===== src/rtl/sb_dma_copy.sv =====
// Single-outstanding word copy engine mastering the system bus.
// Copies len words from src to dst, aborting on a write error response.
module sb_dma_copy #(
  parameter int LEN_W = 16
) (
  input  logic             sb_clk,
  input  logic             sb_rst,
  input  logic             start,
  input  logic [31:0]      src_addr,
  input  logic [31:0]      dst_addr,
  input  logic [LEN_W-1:0] len,
  output logic             busy,
  output logic             done,
  output logic             err,
  output logic             sb_arvalid,
  input  logic             sb_arready,
  output logic [31:0]      sb_araddr,
  input  logic             sb_rvalid,
  output logic             sb_rready,
  input  logic [31:0]      sb_rdata,
  output logic             sb_wvalid,
  input  logic             sb_wready,
  output logic [31:0]      sb_waddr,
  output logic [31:0]      sb_wdata,
  output logic [3:0]       sb_wstrb,
  input  logic             sb_bvalid,
  output logic             sb_bready,
  input  logic             sb_bresp
);

  typedef enum logic [2:0] {
    S_IDLE,
    S_RADDR,
    S_RDATA,
    S_WRITE,
    S_WRESP,
    S_FIN
  } state_t;

  state_t           state_q, state_d;
  logic [31:0]      rd_ptr_q, rd_ptr_d;
  logic [31:0]      wr_ptr_q, wr_ptr_d;
  logic [31:0]      data_q, data_d;
  logic [LEN_W-1:0] remain_q, remain_d;
  logic             err_q, err_d;

  always_ff @(posedge sb_clk) begin
    if (sb_rst) begin
      state_q  <= S_IDLE;
      rd_ptr_q <= '0;
      wr_ptr_q <= '0;
      data_q   <= '0;
      remain_q <= '0;
      err_q    <= 1'b0;
    end else begin
      state_q  <= state_d;
      rd_ptr_q <= rd_ptr_d;
      wr_ptr_q <= wr_ptr_d;
      data_q   <= data_d;
      remain_q <= remain_d;
      err_q    <= err_d;
    end
  end

  always_comb begin
    state_d  = state_q;
    rd_ptr_d = rd_ptr_q;
    wr_ptr_d = wr_ptr_q;
    data_d   = data_q;
    remain_d = remain_q;
    err_d    = err_q;
    unique case (state_q)
      S_IDLE: begin
        if (start) begin
          rd_ptr_d = src_addr & ~32'd3;
          wr_ptr_d = dst_addr & ~32'd3;
          remain_d = len;
          err_d    = 1'b0;
          state_d  = (len == '0) ? S_FIN : S_RADDR;
        end
      end
      S_RADDR: begin
        if (sb_arready) state_d = S_RDATA;
      end
      S_RDATA: begin
        if (sb_rvalid) begin
          data_d  = sb_rdata;
          state_d = S_WRITE;
        end
      end
      S_WRITE: begin
        if (sb_wready) state_d = S_WRESP;
      end
      S_WRESP: begin
        if (sb_bvalid) begin
          if (sb_bresp) begin
            err_d   = 1'b1;
            state_d = S_FIN;
          end else begin
            rd_ptr_d = rd_ptr_q + 32'd4;
            wr_ptr_d = wr_ptr_q + 32'd4;
            remain_d = remain_q - LEN_W'(1);
            state_d  = (remain_q == LEN_W'(1)) ? S_FIN : S_RADDR;
          end
        end
      end
      S_FIN: state_d = S_IDLE;
      default: state_d = S_IDLE;
    endcase
  end

  // Every bus output is decoded from state or taken straight from a flop.
  assign busy       = (state_q != S_IDLE);
  assign done       = (state_q == S_FIN);
  assign err        = err_q;
  assign sb_arvalid = (state_q == S_RADDR);
  assign sb_rready  = (state_q == S_RDATA);
  assign sb_wvalid  = (state_q == S_WRITE);
  assign sb_bready  = (state_q == S_WRESP);
  assign sb_araddr  = rd_ptr_q;
  assign sb_waddr   = wr_ptr_q;
  assign sb_wdata   = data_q;
  assign sb_wstrb   = 4'hF;

endmodule


===== config.mk =====
export PLATFORM = ihp-sg13g2
export DESIGN_NAME = sb_dma_copy
export DESIGN_NICKNAME = d
export VERILOG_FILES = /design/src/rtl/sb_dma_copy.sv
export SDC_FILE = /design/constraint.sdc
export NUM_CORES = 1
export LEC_CHECK = 0
export BUFFER_PORTS_ARGS = -buffer_cell sg13g2_buf_4
export CAP_MARGIN = 15
export CORE_MARGIN = 18
export CORE_UTILIZATION = 45
export CTS_CLUSTER_SIZE = 5
export DETAILED_ROUTE_END_ITERATION = 16
export PLACE_DENSITY = 0.71
export SLEW_MARGIN = 10
export SYNTH_ARGS = -nofsm -noshare
export SYNTH_HDL_FRONTEND = slang
export SYNTH_SLANG_ARGS = --single-unit

===== constraint.sdc =====
create_clock -name sb_clk -period 1.7 [get_ports sb_clk]
set_clock_uncertainty 0.1 [all_clocks]
set_input_delay 0.085 -clock sb_clk [delete_from_list [all_inputs] [get_ports sb_clk]]
set_output_delay 0.085 -clock sb_clk [all_outputs]
set_load 0.005 [all_outputs]

===== ihp-sg13g2_excerpts/config.mk =====
# Some lines of ihp-sg13g2/config.mk
# The design's config.mk overrides what is set with ?=.
export DONT_USE_CELLS += \
sg13g2_lgcp_1 \
sg13g2_sighold \
sg13g2_slgcp_1 \
sg13g2_dfrbp_2
export MIN_ROUTING_LAYER    ?= Metal2
export MAX_ROUTING_LAYER    ?= Metal5

===== ihp-sg13g2_excerpts/tech.lef =====
# Some lines of ihp-sg13g2/lef/sg13g2_tech.lef
LAYER Metal2
  TYPE ROUTING ;
  DIRECTION VERTICAL ;
  PITCH 0.48 ;
  WIDTH 0.20 ;
END Metal2
LAYER Metal3
  TYPE ROUTING ;
  DIRECTION HORIZONTAL ;
  PITCH 0.42 ;
  WIDTH 0.20 ;
END Metal3
LAYER Metal4
  TYPE ROUTING ;
  DIRECTION VERTICAL ;
  PITCH 0.48 ;
  WIDTH 0.20 ;
END Metal4
LAYER Metal5
  TYPE ROUTING ;
  DIRECTION HORIZONTAL ;
  PITCH 0.42 ;
  WIDTH 0.20 ;
END Metal5
# Some lines of ihp-sg13g2/lef/sg13g2_stdcell.lef
SITE CoreSite
  CLASS CORE ;
  SIZE 0.48 BY 3.78 ;
END CoreSite

===== ihp-sg13g2_excerpts/setRC.tcl =====
# Some lines of ihp-sg13g2/setRC.tcl
# Resistance in kohm and capacitance in pF, per um of wire. Final timing uses extracted values instead.
set_layer_rc -layer Metal2 -resistance 2.53519E-03 -capacitance 1.69121E-04
set_layer_rc -layer Metal3 -resistance 1.54329E-03 -capacitance 1.82832E-04
set_layer_rc -layer Metal4 -resistance 6.31424E-04 -capacitance 1.66454E-04
set_layer_rc -layer Metal5 -resistance 6.84051E-04 -capacitance 8.57431E-05
set_wire_rc -signal -resistance 2.07259E-03 -capacitance 1.73072E-04
set_wire_rc -clock -resistance 2.48603E-03 -capacitance 1.44812E-04

===== ihp-sg13g2_excerpts/cells.lib =====
/* Parts of the Liberty data used for synthesis and timing (excerpt, values as in the source). It
   holds, for a selection of cell families, the type with the most instances after synthesis of the
   first run. Some cells of the worst setup path after synthesis of the first run are included.
   Delay tables are given for some arcs of that path, cut to the rows and columns near its slews and
   loads. Where several tables fit an arc's edges, the slowest sets its delay; tables that set no
   delay on this path are left out. Other cells, attributes and tables are omitted. */
/* ihp-sg13g2/lib/sg13g2_stdcell_typ_1p20V_25C.lib */
library (sg13g2_stdcell_typ_1p20V_25C) {
  delay_model : table_lookup;
  capacitive_load_unit (1,pf);
  leakage_power_unit : "1pW";
  time_unit : "1ns";
  voltage_unit : "1V";
  nom_temperature : 25;
  nom_voltage : 1.2;
  operating_conditions (sg13g2_stdcell_typ_1p20V_25C) {
    process : 1;
    temperature : 25;
    voltage : 1.2;
  }
  lu_table_template (TIMING_DELAY_7x7ds1) {
    variable_1 : input_net_transition;
    variable_2 : total_output_net_capacitance;
  }
  cell (sg13g2_a21oi_1) {
    area : 9.072;
    cell_leakage_power : 114.477;
    pin (Y) {
      direction : "output";
      function : "!((A1*A2)+B1)";
    }
    pin (A1) {
      direction : "input";
      capacitance : 0.00301392;
    }
    pin (A2) {
      direction : "input";
      capacitance : 0.00304949;
    }
    pin (B1) {
      direction : "input";
      capacitance : 0.00287829;
    }
  }
  cell (sg13g2_buf_8) {
    area : 23.5872;
    pin (X) {
      direction : "output";
      function : "A";
      timing () {
        related_pin : "A";
        timing_sense : positive_unate;
        timing_type : combinational;
        cell_rise (TIMING_DELAY_7x7ds1) {
          index_1 ("0.0186, 0.0966, 0.174, 0.3294");
          index_2 ("0.001, 0.1872");
          values ( \
            "0.0558704, 0.128711", \
            "0.0936785, 0.167695", \
            "0.118276, 0.194256", \
            "0.153844, 0.234287" \
          );
        }
      }
    }
    pin (A) {
      direction : "input";
      capacitance : 0.00856578;
    }
  }
  cell (sg13g2_dfrbpq_1) {
    area : 48.9888;
    cell_leakage_power : 510.516;
    pin (Q) {
      direction : "output";
      function : "IQ";
      timing () {
        related_pin : "CLK";
        timing_sense : non_unate;
        timing_type : rising_edge;
        cell_rise (TIMING_DELAY_7x7ds1) {
          index_1 ("0.0186, 0.0966");
          index_2 ("0.001, 0.0234");
          values ( \
            "0.156312, 0.221556", \
            "0.193883, 0.259702" \
          );
        }
      }
    }
    pin (CLK) {
      direction : "input";
      capacitance : 0.00276968;
    }
    pin (D) {
      direction : "input";
      capacitance : 0.00141962;
    }
    pin (RESET_B) {
      direction : "input";
      capacitance : 0.00508666;
    }
    ff (IQ,IQN) {
      clear : "RESET_B'";
      clocked_on : "CLK";
      next_state : "D";
    }
  }
  cell (sg13g2_mux2_1) {
    area : 18.144;
    pin (X) {
      direction : "output";
      function : "(!S*A0)+(S*A1)";
      timing () {
        related_pin : "S";
        timing_sense : positive_unate;
        timing_type : combinational;
        when : "(!A0 * A1)";
        cell_fall (TIMING_DELAY_7x7ds1) {
          index_1 ("0.0966, 0.174");
          index_2 ("0.001, 0.0234");
          values ( \
            "0.13872, 0.20482", \
            "0.160688, 0.228133" \
          );
        }
      }
    }
    pin (A0) {
      direction : "input";
      capacitance : 0.00278055;
    }
    pin (A1) {
      direction : "input";
      capacitance : 0.00288461;
    }
    pin (S) {
      direction : "input";
      capacitance : 0.00505031;
    }
  }
  cell (sg13g2_nand2_1) {
    area : 7.2576;
    cell_leakage_power : 81.2456;
    pin (Y) {
      direction : "output";
      function : "!(A*B)";
    }
    pin (A) {
      direction : "input";
      capacitance : 0.00288593;
    }
    pin (B) {
      direction : "input";
      capacitance : 0.00297812;
    }
  }
  cell (sg13g2_nand4_1) {
    area : 10.8864;
    pin (Y) {
      direction : "output";
      function : "!(A*B*C*D)";
      timing () {
        related_pin : "B";
        timing_sense : negative_unate;
        timing_type : combinational;
        cell_fall (TIMING_DELAY_7x7ds1) {
          index_1 ("0.0186, 0.0966, 0.174");
          index_2 ("0.001, 0.0234");
          values ( \
            "0.0712232, 0.249198", \
            "0.0971045, 0.281225", \
            "0.115536, 0.311595" \
          );
        }
      }
      timing () {
        related_pin : "D";
        timing_sense : negative_unate;
        timing_type : combinational;
        cell_fall (TIMING_DELAY_7x7ds1) {
          index_1 ("0.0186, 0.0966");
          index_2 ("0.001, 0.0234, 0.039");
          values ( \
            "0.0829563, 0.26089, 0.383439", \
            "0.108794, 0.289985, 0.412895" \
          );
        }
      }
    }
    pin (A) {
      direction : "input";
      capacitance : 0.00287103;
    }
    pin (B) {
      direction : "input";
      capacitance : 0.00301034;
    }
    pin (C) {
      direction : "input";
      capacitance : 0.00302907;
    }
    pin (D) {
      direction : "input";
      capacitance : 0.00299934;
    }
  }
  cell (sg13g2_nor3_2) {
    area : 16.3296;
    pin (Y) {
      direction : "output";
      function : "!(A+B+C)";
      timing () {
        related_pin : "A";
        timing_sense : negative_unate;
        timing_type : combinational;
        cell_rise (TIMING_DELAY_7x7ds1) {
          index_1 ("0.0186, 0.0966");
          index_2 ("0.001, 0.0468");
          values ( \
            "0.0698204, 0.274513", \
            "0.0948904, 0.301871" \
          );
        }
      }
    }
    pin (A) {
      direction : "input";
      capacitance : 0.00575969;
    }
    pin (B) {
      direction : "input";
      capacitance : 0.0057518;
    }
    pin (C) {
      direction : "input";
      capacitance : 0.00557185;
    }
  }
}

; The excerpt's cells in the synthesized netlist of the first run
[synth_cells_by_type]
columns = lib_cell, n, area_um2
row1 = nand2_1, 117, 849.1
row2 = dfrbpq_1, 112, 5486.7
row3 = a21oi_1, 95, 861.8
row4 = mux2_1, 29, 526.2
row5 = nand4_1, 24, 261.3
row6 = buf_8, 4, 94.3
row7 = nor3_2, 3, 49.0
row8 = other types (30), 493, 4760.0
row9 = total, 877, 12888.5

; Worst setup path after synthesis of the first run, arc by arc
; OpenSTA, ideal clock, no wires.
[synth_path_start]
path_type = register to register
launch_clk_at_ns = 0.0000
[synth_arcs]
columns = lib_cell, arc, edge_in_out, in_slew_ns, fanout, load_pF, arc_delay_ns
row1 = dfrbpq_1, CLK->Q, rise->rise, 0.0000, 2, 0.0137, 0.1843
row2 = buf_8, A->X, rise->rise, 0.0659, 6, 0.0179, 0.0855
row3 = nand4_1, B->Y, rise->fall, 0.0247, 4, 0.0136, 0.1738
row4 = nor4_2, C->Y, fall->rise, 0.1845, 3, 0.0144, 0.2165
row5 = buf_8, A->X, rise->rise, 0.1935, 10, 0.0305, 0.1348
row6 = nand4_1, D->Y, rise->fall, 0.0365, 1, 0.0050, 0.1208
row7 = mux2_1, S->X, fall->fall, 0.0992, 1, 0.0058, 0.1537
row8 = nor3_2, A->Y, fall->rise, 0.0434, 1, 0.0014, 0.0796
[synth_capture]
arrival_time_ns = 1.1491
required_time_ns = 1.4742
setup_slack_ns = 0.3251

==> results of run 1 <==
[report_power, final]
group          internal [mW]  switching (mW)
clock                   1.41           0.748
sequential              4.07           0.288
combinational           1.09            1.02
[logic make-up (layout without fill, tap and decap cells)]
kind of cell	count (synthesis)	after routing	share of synthesized area
mux	30	30	0.0438
xor+xnor	1	1	0.00113
other cells	2	120	0.00113
compound gates	239	239	0.183
flops	112	112	0.426
buf+inv	109	476	0.0711
simple gates	384	384	0.274
[metal layers]
layer   up-vias  wire (µm)  global-route usage
Metal5        -          0                   0
Metal4        0       1250             0.00275
Metal3      207      15800               0.176
Metal2     3530      19300               0.293
Metal1     4062          -                   -
[flip-flops by register name, indices dropped and copies added, names as in the netlist]
name / count
sb_wdata: 32
sb_araddr: 30
err: 1
remain_q: 16
sb_waddr: 30
state_q: 3
[cells in the final DEF, fill, tap and decap left out, drive strengths merged, types with 9 or more instances in the layout]
cell type and n:
buf 344, nand2 117, tiehi 116, dlygate4sd3 116
dfrbpq 112, a21oi 96, o21ai 82, nor2 55
nor3 36, nand3 30, and2 29, mux2 29
a22oi 27, nor4 25, a21o 24, nand4 24
inv 16, and3 14, and4 12, nand3b 11
a221oi 10, nand2b 9
[cell type report]
| type | instances | share of cell area |
|---|---|---|
| clock buffers | 17 | 0.0382 |
| inverters | 16 | 0.00471 |
| multi-input cells | 654 | 0.330 |
| flip-flops and latches | 112 | 0.279 |
| tie cells | 120 | 0.0444 |
| repair buffers | 443 | 0.303 |
[worst min-delay path, delay by kind of cell]
family | cells | cell delay (ns)
AOI/OAI and AO/OA | 2 | 0.17
buffers and inverters | 1 | 0.06
and+or+nand+nor | 1 | 0.07
[per-stage QoR]
stage          hold WS (ns)  instance area (µm²)  setup slack, ns   util
2_1_floorplan        0.0908                13700            0.325      -
3_3_place_gp          0.155                17000            0.135  0.604
3_5_place_dp          0.158                17000           0.0561  0.604
4_1_cts              0.0104                19600           0.0542  0.698
5_1_grt              0.0242                19600          0.00285  0.699
6_report             0.0242                19600           0.0255  0.699
[synthesized netlist by cell type, drive strengths merged, types with 14 or more instances]
library cell  instances
buf                  93
nand3                30
nand4                24
nor3                 36
nand2               117
o21ai                82
nor4                 25
a22oi                27
mux2                 29
a21oi                96
inv                  16
a21o                 24
nor2                 55
and2                 29
dfrbpq              112
and3                 14
[worst max-delay path by stage]
| stage | endpoint | start | slack, ns | depth (start not counted) |
|---|---|---|---|---|
| after CTS | state_q[2]$_SDFFE_PP0P_ | len[9] | 0.05 | 9 |
| final | state_q[2]$_SDFFE_PP0P_ | len[10] | 0.03 | 9 |
| after floorplan | sb_waddr[20]$_SDFFE_PP0P_ | sb_waddr[3]$_SDFFE_PP0P_ | 0.33 | 7 |
| after global routing | sb_araddr[21]$_SDFFE_PP0P_ | sb_araddr[5]$_SDFFE_PP0P_ | 0.003 | 6 |
| after global placement | sb_araddr[3]$_SDFFE_PP0P_ | state_q[2]$_SDFFE_PP0P_ | 0.14 | 8 |
| after detailed placement | sb_araddr[23]$_SDFFE_PP0P_ | state_q[2]$_SDFFE_PP0P_ | 0.06 | 8 |
[repair_timing]
action / in CTS / in global routing
setup endpoints to repair: 1 / 2
hold endpoints to repair: 109 / 0
resized for setup: 1 / 2
hold buffers: 116 / 0
==> results by group, run 1 <==
Critical path
  – R2R Path End: sb_wdata[25]$_SDFFE_PP0P_
  – CP max-delay cell: dlygate4sd3_1
  – Cell family with most CP delay: buffers and inverters
  – Worst setup SP type: input port
  – WP buf/inv: 4
  – Critical path arrival: 1.75 ns
  – Cell mode on critical path: dlygate4sd3_1
  – R2R setup slack: ~0.15 ns
  – Cells on worst reg2reg path: 7
  – Largest stage delay on the critical path: about 0.40 ns
  – Crit path cell chain: dlygate4sd3_1 > buf_4 > nor4_1 > dlygate4sd3_1 > nand2_1 > dlygate4sd3_1 > nor3_2 > a221oi_1 > nor2_1
  – Crit Reg-Reg Startpoint: state_q[2]$_SDFFE_PP0P_
  – CP Max Fanout: 2
  – WP data required: 1.78 ns
  – Crit. End Element: flip-flop
  – CP Class: input port to flip-flop

Route
  – Residual DRC: 0
  – DRT iter0 DRCs: approximately 540
  – Via density: 5.73
  – Total number of vias: 7799
  – Final Routed Wirelength: between 30000 and 40000 µm
  – DRT Pass-1 Iters: 4
  – Post-DRT Antenna Nets: 0
  – DR WL/cell: 26.7 µm

Cells and area
  – Non-Filler Instances: 1362
  – Multi-input gate area: 6480 µm²
  – Layout Nets: 1484
  – Antenna Cells: 0
  – Sequential Area: between 5000 and 6000 µm²
  – Area grow syn2layout: 52.3%
  – Layout cell share with drive strength beyond 1: 0.196
  – # fillers: 1368

STA
  – Tightest Pin Transition: 0.386 ns
  – Final hold vios: 0
  – FMAX: ~600 MHz
  – Max-slew violation count: 0
  – Slew headroom: 0.846
  – Max-fanout violation count: 1
  – Final min period: 1.67 ns
  – RSZ-0062 raised after global routing: no
  – Total negative setup slack: 0 ns
  – Finish-stage setup viols: 0
  – Tcrit/Tclk final: 0.985

Die
  – TAP cells: 0
  – IO Pins: about 230
  – Core area: roughly 28000 µm²
  – Die area: 42100 µm²
  – Row count: 44
  – Die Ht: 205 µm
  – Initial Utilization: 0.459
  – Die width: 205 µm

Yosys
  – Synth area leader: dfrbpq_1
  – Cells after Synth: a little under 900
  – Yosys warns: 1
  – Area share of the largest cell type after synthesis: 0.426
  – Yosys reg bits: 112
  – Register area share after synthesis: 0.426
  – Distinct cells, synth: 37
  – Average cell area after synthesis: 14.7 µm²
  – Ranking of synthesized cells by area: dfrbpq_1 (43%), a21oi_1 (6.7%), nand2_1 (6.6%), o21ai_1 (5.8%), mux2_1 (4.1%)
  – Top FF cell, synth: dfrbpq_1
  – Mapped cell area: 12900 µm²

Clocking
  – CTS root buffer: buf_8
  – Clk Latency, worst-skew pair: 0.30 ns
  – Setup bufs post-CTS: 0
  – CTS Sinks: 112
  – Worst-path clk slew: 0.03 ns
  – H-tree Lvls: 4
  – Worst-case clock buffer depth: 2
  – Total CTS buffers: 17
  – CTS tree: done

Place
  – Inst Count DP: 1229
  – Hpwl dp: 27600 µm
  – RePlAce Congestion: 0.547
  – I/O Buffers: ~210

Global routing
  – Total congestion overflow: 0
  – Vias in the first global route: approximately 8.1k
  – Total GRT Usage: 0.115
  – Global-route wire length before repair: 55600 µm
  – Largest net degree at the start of global routing: 17
  – Antenna violations before repair: 0

Min path
  – Hold EP: sb_araddr[12]$_SDFFE_PP0P_
  – Hold Path Class: input port to flip-flop
  – Hold Path Origin: src_addr[12]
  – Hold path depth: 4

Power and ir drop
  – Max rail drop VDD: about 17 mV
  – Lkg Pwr: 686 nW
  – PD cells: 439 nW/µm²
  – Total power: 8.62 mW

Outcome
  – Status: complete, but fails checks
  – Failing checks: fanout limit

Flow run
  – Max-cap check violation count: 0
Power figures use the tool's default switching activity.
==> run 2, diff against run 1 <==
==> constraint.sdc (replaced) <==
create_clock -name sb_clk -period 1.9 [get_ports sb_clk]
set_clock_uncertainty 0.1 [all_clocks]
set_input_delay 0.19 -clock sb_clk [delete_from_list [all_inputs] [get_ports sb_clk]]
set_output_delay 0.19 -clock sb_clk [all_outputs]
set_load 0.005 [all_outputs]
==> run 2 against run 1 <==
Net effect: the flow still finishes with violations (fanout limit); final area is 5.5% lower; die area did not move; highest routed layer is now Metal5; critical path depth shrank 3; hold slack lost 0.0040 ns; clock power shrank 11%; largest cell class unchanged; core utilization fell by 3.8 points; first-iteration DRC count shrank 15%; clock-buffer cell count is the same; combinational power decreased by 16%; sequential share of layout area up 1.6 points; total power decreased by 12%.
==> results by group, run 2 (same netlist as run 1, synthesis figures left out) <==
Clocking
  – Worst-path clk slew: about 0.030 ns
  – Total CTS buffers: 17
  – Setup bufs post-CTS: 0
  – CTS Sinks: 112
  – CTS tree: done
  – CTS root buffer: buf_8
  – Clk Latency, worst-skew pair: 0.31 ns
  – H-tree Lvls: 4
  – Worst-case clock buffer depth: 2

Cells and area
  – Layout cell share with drive strength beyond 1: 0.195
  – Largest register FFs: 32
  – Final Util: 0.660
  – Commonest cells after routing, fill and taps aside: buf_4 (216), nand2_1 (117), tiehi (116)
  – Layout Nets: 1418
  – # fillers: about 1.5k
  – Commonest non-fill, non-tap cell in the layout: buf_4
  – Antenna Cells: 0
  – Area grow syn2layout: 44.0%

Power and ir drop
  – Max rail drop VDD: between 5 and 6 mV
  – Lkg Pwr: ~720 nW
  – PD cells: 409 nW/µm²

STA
  – Total negative setup slack: 0 ns
  – Final hold vios: 0
  – Max-fanout violation count: 1
  – Tcrit/Tclk final: 0.923
  – Final min period: about 1.8 ns
  – Fin Hold WS: 0.0202 ns
  – FMAX: 570 MHz
  – Tightest Pin Transition: approximately 0.42 ns
  – Slew headroom: 0.834
  – Finish-stage setup viols: 0
  – Worst Setup Slack, final: 0.145 ns
  – RSZ-0062 raised after global routing: no
  – Max-slew violation count: 0

Critical path
  – R2R setup slack: 0.23 ns
  – WP data required: roughly 1.6 ns
  – CP max-delay cell: dfrbpq_1
  – WP buf/inv: 4
  – CP Max Fanout: 8
  – Cell family with most CP delay: buffers and inverters
  – Cells on worst reg2reg path: 7
  – Crit. End Element: output pin
  – Crit path from: state_q[1]$_SDFFE_PP0P_
  – Crit path cell chain: nor2_2 > nand2_1 > inv_2 > buf_2 > buf_1 > buf_4
  – CP Class: flip-flop to output pin
  – Worst setup SP type: flip-flop
  – R2R Path End: sb_waddr[22]$_SDFFE_PP0P_
  – Crit Reg-Reg Startpoint: state_q[1]$_SDFFE_PP0P_
  – CP endpoint: sb_bready
  – Largest stage delay on the critical path: 0.23 ns
  – Levels on crit path: 6
  – Critical path arrival: ~1.5 ns

Outcome
  – Failing checks: fanout limit
  – Status: complete, but fails checks

Die
  – TAP cells: 0
  – Die width: 205 µm
  – IO Pins: 227
  – Row count: 44
  – Core area: 28100 µm²
  – Die area: around 42000 µm²
  – Die Ht: 205 µm
  – Initial Utilization: 0.459

Global routing
  – Total GRT Usage: 0.110
  – Global-route wire length before repair: 53600 µm
  – Vias in the first global route: 7727
  – Antenna violations before repair: 0
  – Largest net degree at the start of global routing: 17
  – Total congestion overflow: 0

Route
  – Post-DRT Antenna Nets: 0
  – Via density: 5.81
  – DRT iter0 DRCs: 457
  – Total number of vias: roughly 7.5k
  – Metal3 wire length: 15700 µm
  – DR WL/cell: 27.1 µm
  – Final Routed Wirelength: 35100 µm
  – DRT Pass-1 Iters: 5
  – Wl on Metal2: 18600 µm
  – Metal4 routed WL: 854 µm
  – Residual DRC: 0

Place
  – Worst slack, placed: 0.260 ns
  – I/O Buffers: about 210
  – RePlAce Congestion: 0.550
  – Hpwl dp: between 20000 and 30000 µm

Flow run
  – Max-cap check violation count: 0

Min path
  – Hold Path Class: input port to flip-flop
-- run 2: worst min-delay path by stage --
stage,cells after the start,from,slack (ns),end
detailed placement,2,sb_wdata[26]$_SDFFE_PP0P_,0.19,sb_wdata[26]$_SDFFE_PP0P_
global route,3,src_addr[20],0.0007,sb_araddr[20]$_SDFFE_PP0P_
global placement,2,sb_wdata[2]$_SDFFE_PP0P_,0.19,sb_wdata[2]$_SDFFE_PP0P_
CTS,3,len[0],0.0006,remain_q[0]$_SDFFE_PP0P_
finish,3,len[11],0.02,remain_q[11]$_SDFFE_PP0P_
floorplan,2,remain_q[13]$_SDFFE_PP0P_,0.18,remain_q[13]$_SDFFE_PP0P_
-- run 2: cell type report --
cell class              count  area, µm²  share of cell area
clock buffers              17        749              0.0404
inverters                  16       88.9             0.00479
multi-input cells         654       6470               0.349
flip-flops and latches    112       5490               0.296
tie cells                 120        871              0.0469
repair buffers            377       4890               0.263
-- run 2: what timing repair did --
item	4_1_cts	5_1_grt
resized for setup	0	1
hold endpoints to repair	53	3
hold buffers	55	3
setup endpoints to repair	0	1
-- run 2: worst reg2reg max path: stages, from the launching register on --
cell and delay, ns:
dfrbpq_1 0.23, or2_1 0.25, buf_2 0.19, nor2_1 0.32, buf_1 0.21, nand2_1 0.08
a21oi_1 0.07, a21o_1 0.08
-- run 2: report_power, final --
group          switching, mW  internal [mW]
registers              0.263           3.64
logic                  0.888          0.879
clock network          0.661           1.26
total                   1.81           5.78
-- run 2: stage by stage --
| step | instance area (µm²) | power, mW | instances |
|---|---|---|---|
| 3_5_place_dp | 16900 | 5.60 | 1221 |
| 6_report | 18600 | 7.59 | 1296 |
| 2_1_floorplan | 13700 | 4.76 | 995 |
| 4_1_cts | 18500 | 7.61 | 1293 |
| 3_3_place_gp | 16900 | 5.57 | 1221 |
| 5_1_grt | 18600 | 7.91 | 1296 |
-- run 2: layer usage --
metal | up-vias | track usage | share of wire
Metal4 | 2 | 0.00211 | 0.024
Metal3 | 152 | 0.175 | 0.45
Metal1 | 3935 | - | -
Metal5 | - | 0 | 0.000028
Metal2 | 3446 | 0.275 | 0.53
==> run 3, diff against run 2 <==
--- a/config.mk
+++ b/config.mk
@@ -11,7 +11,7 @@
 export CORE_UTILIZATION = 45
 export CTS_CLUSTER_SIZE = 5
 export DETAILED_ROUTE_END_ITERATION = 16
-export PLACE_DENSITY = 0.71
+export PLACE_DENSITY_LB_ADDON = 0.08
 export SLEW_MARGIN = 10
 export SYNTH_ARGS = -nofsm -noshare
 export SYNTH_HDL_FRONTEND = slang
==> run 3 against run 2 <==
Net effect: the flow still finishes with violations (fanout limit); maximum frequency increased by 5.1%; die area unchanged; sequential cell count unchanged; core utilization decreased by 0.071 points.
==> results by group, run 3 (same netlist as run 1, synthesis figures left out) <==
Critical path
  – Cell mode on critical path: nand4_1
  – Cell family with most CP delay: simple AND/OR/NAND/NOR gates
  – CP Max Fanout: 7
  – WP data required: 1.98 ns
  – WP buf/inv: 1
  – Largest stage delay on the critical path: approximately 0.30 ns
  – CP max-delay cell: nand4_1
  – Levels on crit path: 6
  – CP Class: flip-flop to flip-flop
  – Crit. End Element: flip-flop
  – Crit path cell chain: nand4_1 > nor3_2 > buf_1 > nand4_1 > mux2_1 > a21oi_1
  – Crit Reg-Reg Startpoint: sb_araddr[5]$_SDFFE_PP0P_
  – Cells on worst reg2reg path: 6
  – Crit path from: sb_araddr[5]$_SDFFE_PP0P_
  – Critical path arrival: 1.75 ns
  – Worst setup SP type: flip-flop

Global routing
  – Antenna violations before repair: 0
  – Vias in the first global route: around 7.7k
  – Total congestion overflow: 0
  – Global-route wire length before repair: approximately 53000 µm
  – Largest net degree at the start of global routing: 17
  – Total GRT Usage: 0.110

STA
  – Tcrit/Tclk final: 0.879
  – Final hold vios: 0
  – Max-fanout violation count: 1
  – Max-slew violation count: 0
  – Total negative setup slack: 0 ns
  – Finish-stage setup viols: 0
  – Slew headroom: 0.843
  – RSZ-0062 raised after global routing: no
  – Worst Setup Slack, final: around 0.23 ns
  – Final min period: 1.67 ns
  – Tightest Pin Transition: 0.393 ns
  – FMAX: 599 MHz

Route
  – Residual DRC: 0
  – Via density: 5.76
  – Total number of vias: 7439
  – DR WL/cell: 26.9 µm
  – Post-DRT Antenna Nets: 0
  – DRT iter0 DRCs: around 440
  – DRT Pass-1 Iters: 4
  – Final Routed Wirelength: 34700 µm

Outcome
  – Failing checks: fanout limit
  – Status: complete, but fails checks

Place
  – RePlAce Congestion: 0.547
  – I/O Buffers: between 200 and 250
  – Inst Count DP: 1220
  – Worst slack, placed: 0.245 ns
  – Hpwl dp: 27400 µm

Cells and area
  – Antenna Cells: 0
  – Non-Filler Instances: between 1k and 1.5k
  – Final Util: 0.660
  – Largest register FFs: 32
  – Commonest cells after routing, fill and taps aside: buf_4 (217), nand2_1 (117), tiehi (116)
  – Commonest non-fill, non-tap cell in the layout: buf_4
  – Layout cell share with drive strength beyond 1: 0.204
  – Layout Nets: between 1k and 1.5k
  – Sequential Area: 5490 µm²
  – Multi-input gate area: 6470 µm²
  – # fillers: between 1k and 1.5k
  – Area grow syn2layout: 43.8%

Min path
  – Hold path depth: 3
  – Hold Path Class: input port to flip-flop
  – Hold Path Origin: dst_addr[2]

Clocking
  – Total CTS buffers: 17
  – CTS tree: done
  – Worst-case clock buffer depth: 2
  – CTS root buffer: buf_8
  – H-tree Lvls: 4
  – Worst-path clk slew: ~0.030 ns
  – Setup bufs post-CTS: 0
  – CTS Sinks: 112
  – Clk Latency, worst-skew pair: 0.30 ns

Power and ir drop
  – Total power: between 7 and 8 mW
  – PD cells: 411 nW/µm²
  – Lkg Pwr: 724 nW
  – Max rail drop VDD: 17.8 mV

Die
  – Die width: 205 µm
  – Row count: 44
  – TAP cells: 0
  – Core area: 28100 µm²
  – Initial Utilization: 0.459
  – Die Ht: ~210 µm
  – Die area: between 40000 and 50000 µm²
  – IO Pins: 227

Flow run
  – Max-cap check violation count: 0
==> run 3: cell count changes in the layout (fill, tap and decap cells not counted) <==
cell,previous run,this run
buf_1,95,84
buf_8,4,6
buf_2,5,12
buf_4,216,217
dlygate4sd3_1,58,54
==> run 3: worst paths after layout <==
check	endpoint	slack (ns)
worst max-delay path	sb_araddr[29]$_SDFFE_PP0P_	0.23
worst min-delay path	sb_waddr[2]$_SDFFE_PP0P_	0.02
worst max register to register	sb_araddr[29]$_SDFFE_PP0P_	0.23
worst min register to register	err$_SDFFE_PP0P_	0.20
==> run 3: area by class of cell <==
type / instances / share of cell area
Timing Repair Buffer: 372 / 0.263
Inverter: 16 / 0.00480
Sequential cell: 112 / 0.296
Tie cell: 120 / 0.0470
Multi-Input combinational cell: 654 / 0.349
Clock buffer: 17 / 0.0404
==> run 3: where the power goes <==
group	switching [mW]	total (mW)	internal, mW
combinational	0.870	1.78	0.906
sequential	0.266	3.91	3.64
clock	0.673	1.93	1.26
==> run 3: worst register-to-register path, stage by stage (launching register included) <==
cell,delay [ns]
dfrbpq_1,0.25
nand4_1,0.30
nor3_2,0.30
buf_1,0.20
nand4_1,0.17
mux2_1,0.16
a21oi_1,0.07
==> run 3: per-layer routing <==
layer / vias to the layer above / global-route usage / routed length (µm)
Metal3: 158 / 0.179 / 15800
Metal5: - / 0 / 9
Metal1: 3911 / - / -
Metal2: 3368 / 0.268 / 18100
Metal4: 2 / 0.00106 / 819
==> run 3: metrics by stage <==
step           hold slack, ns  cell area [µm²]
4_1_cts              0.000374            18500
6_report               0.0171            18500
3_3_place_gp            0.189            16900
5_1_grt               0.00353            18500
2_1_floorplan           0.178            13700
3_5_place_dp            0.191            16900
==> run 3: repair_timing <==
| item | CTS | global route |
|---|---|---|
| endpoints found under the hold margin | 51 | 2 |
| resized for setup | 0 | 0 |
| hold buffers | 52 | 2 |
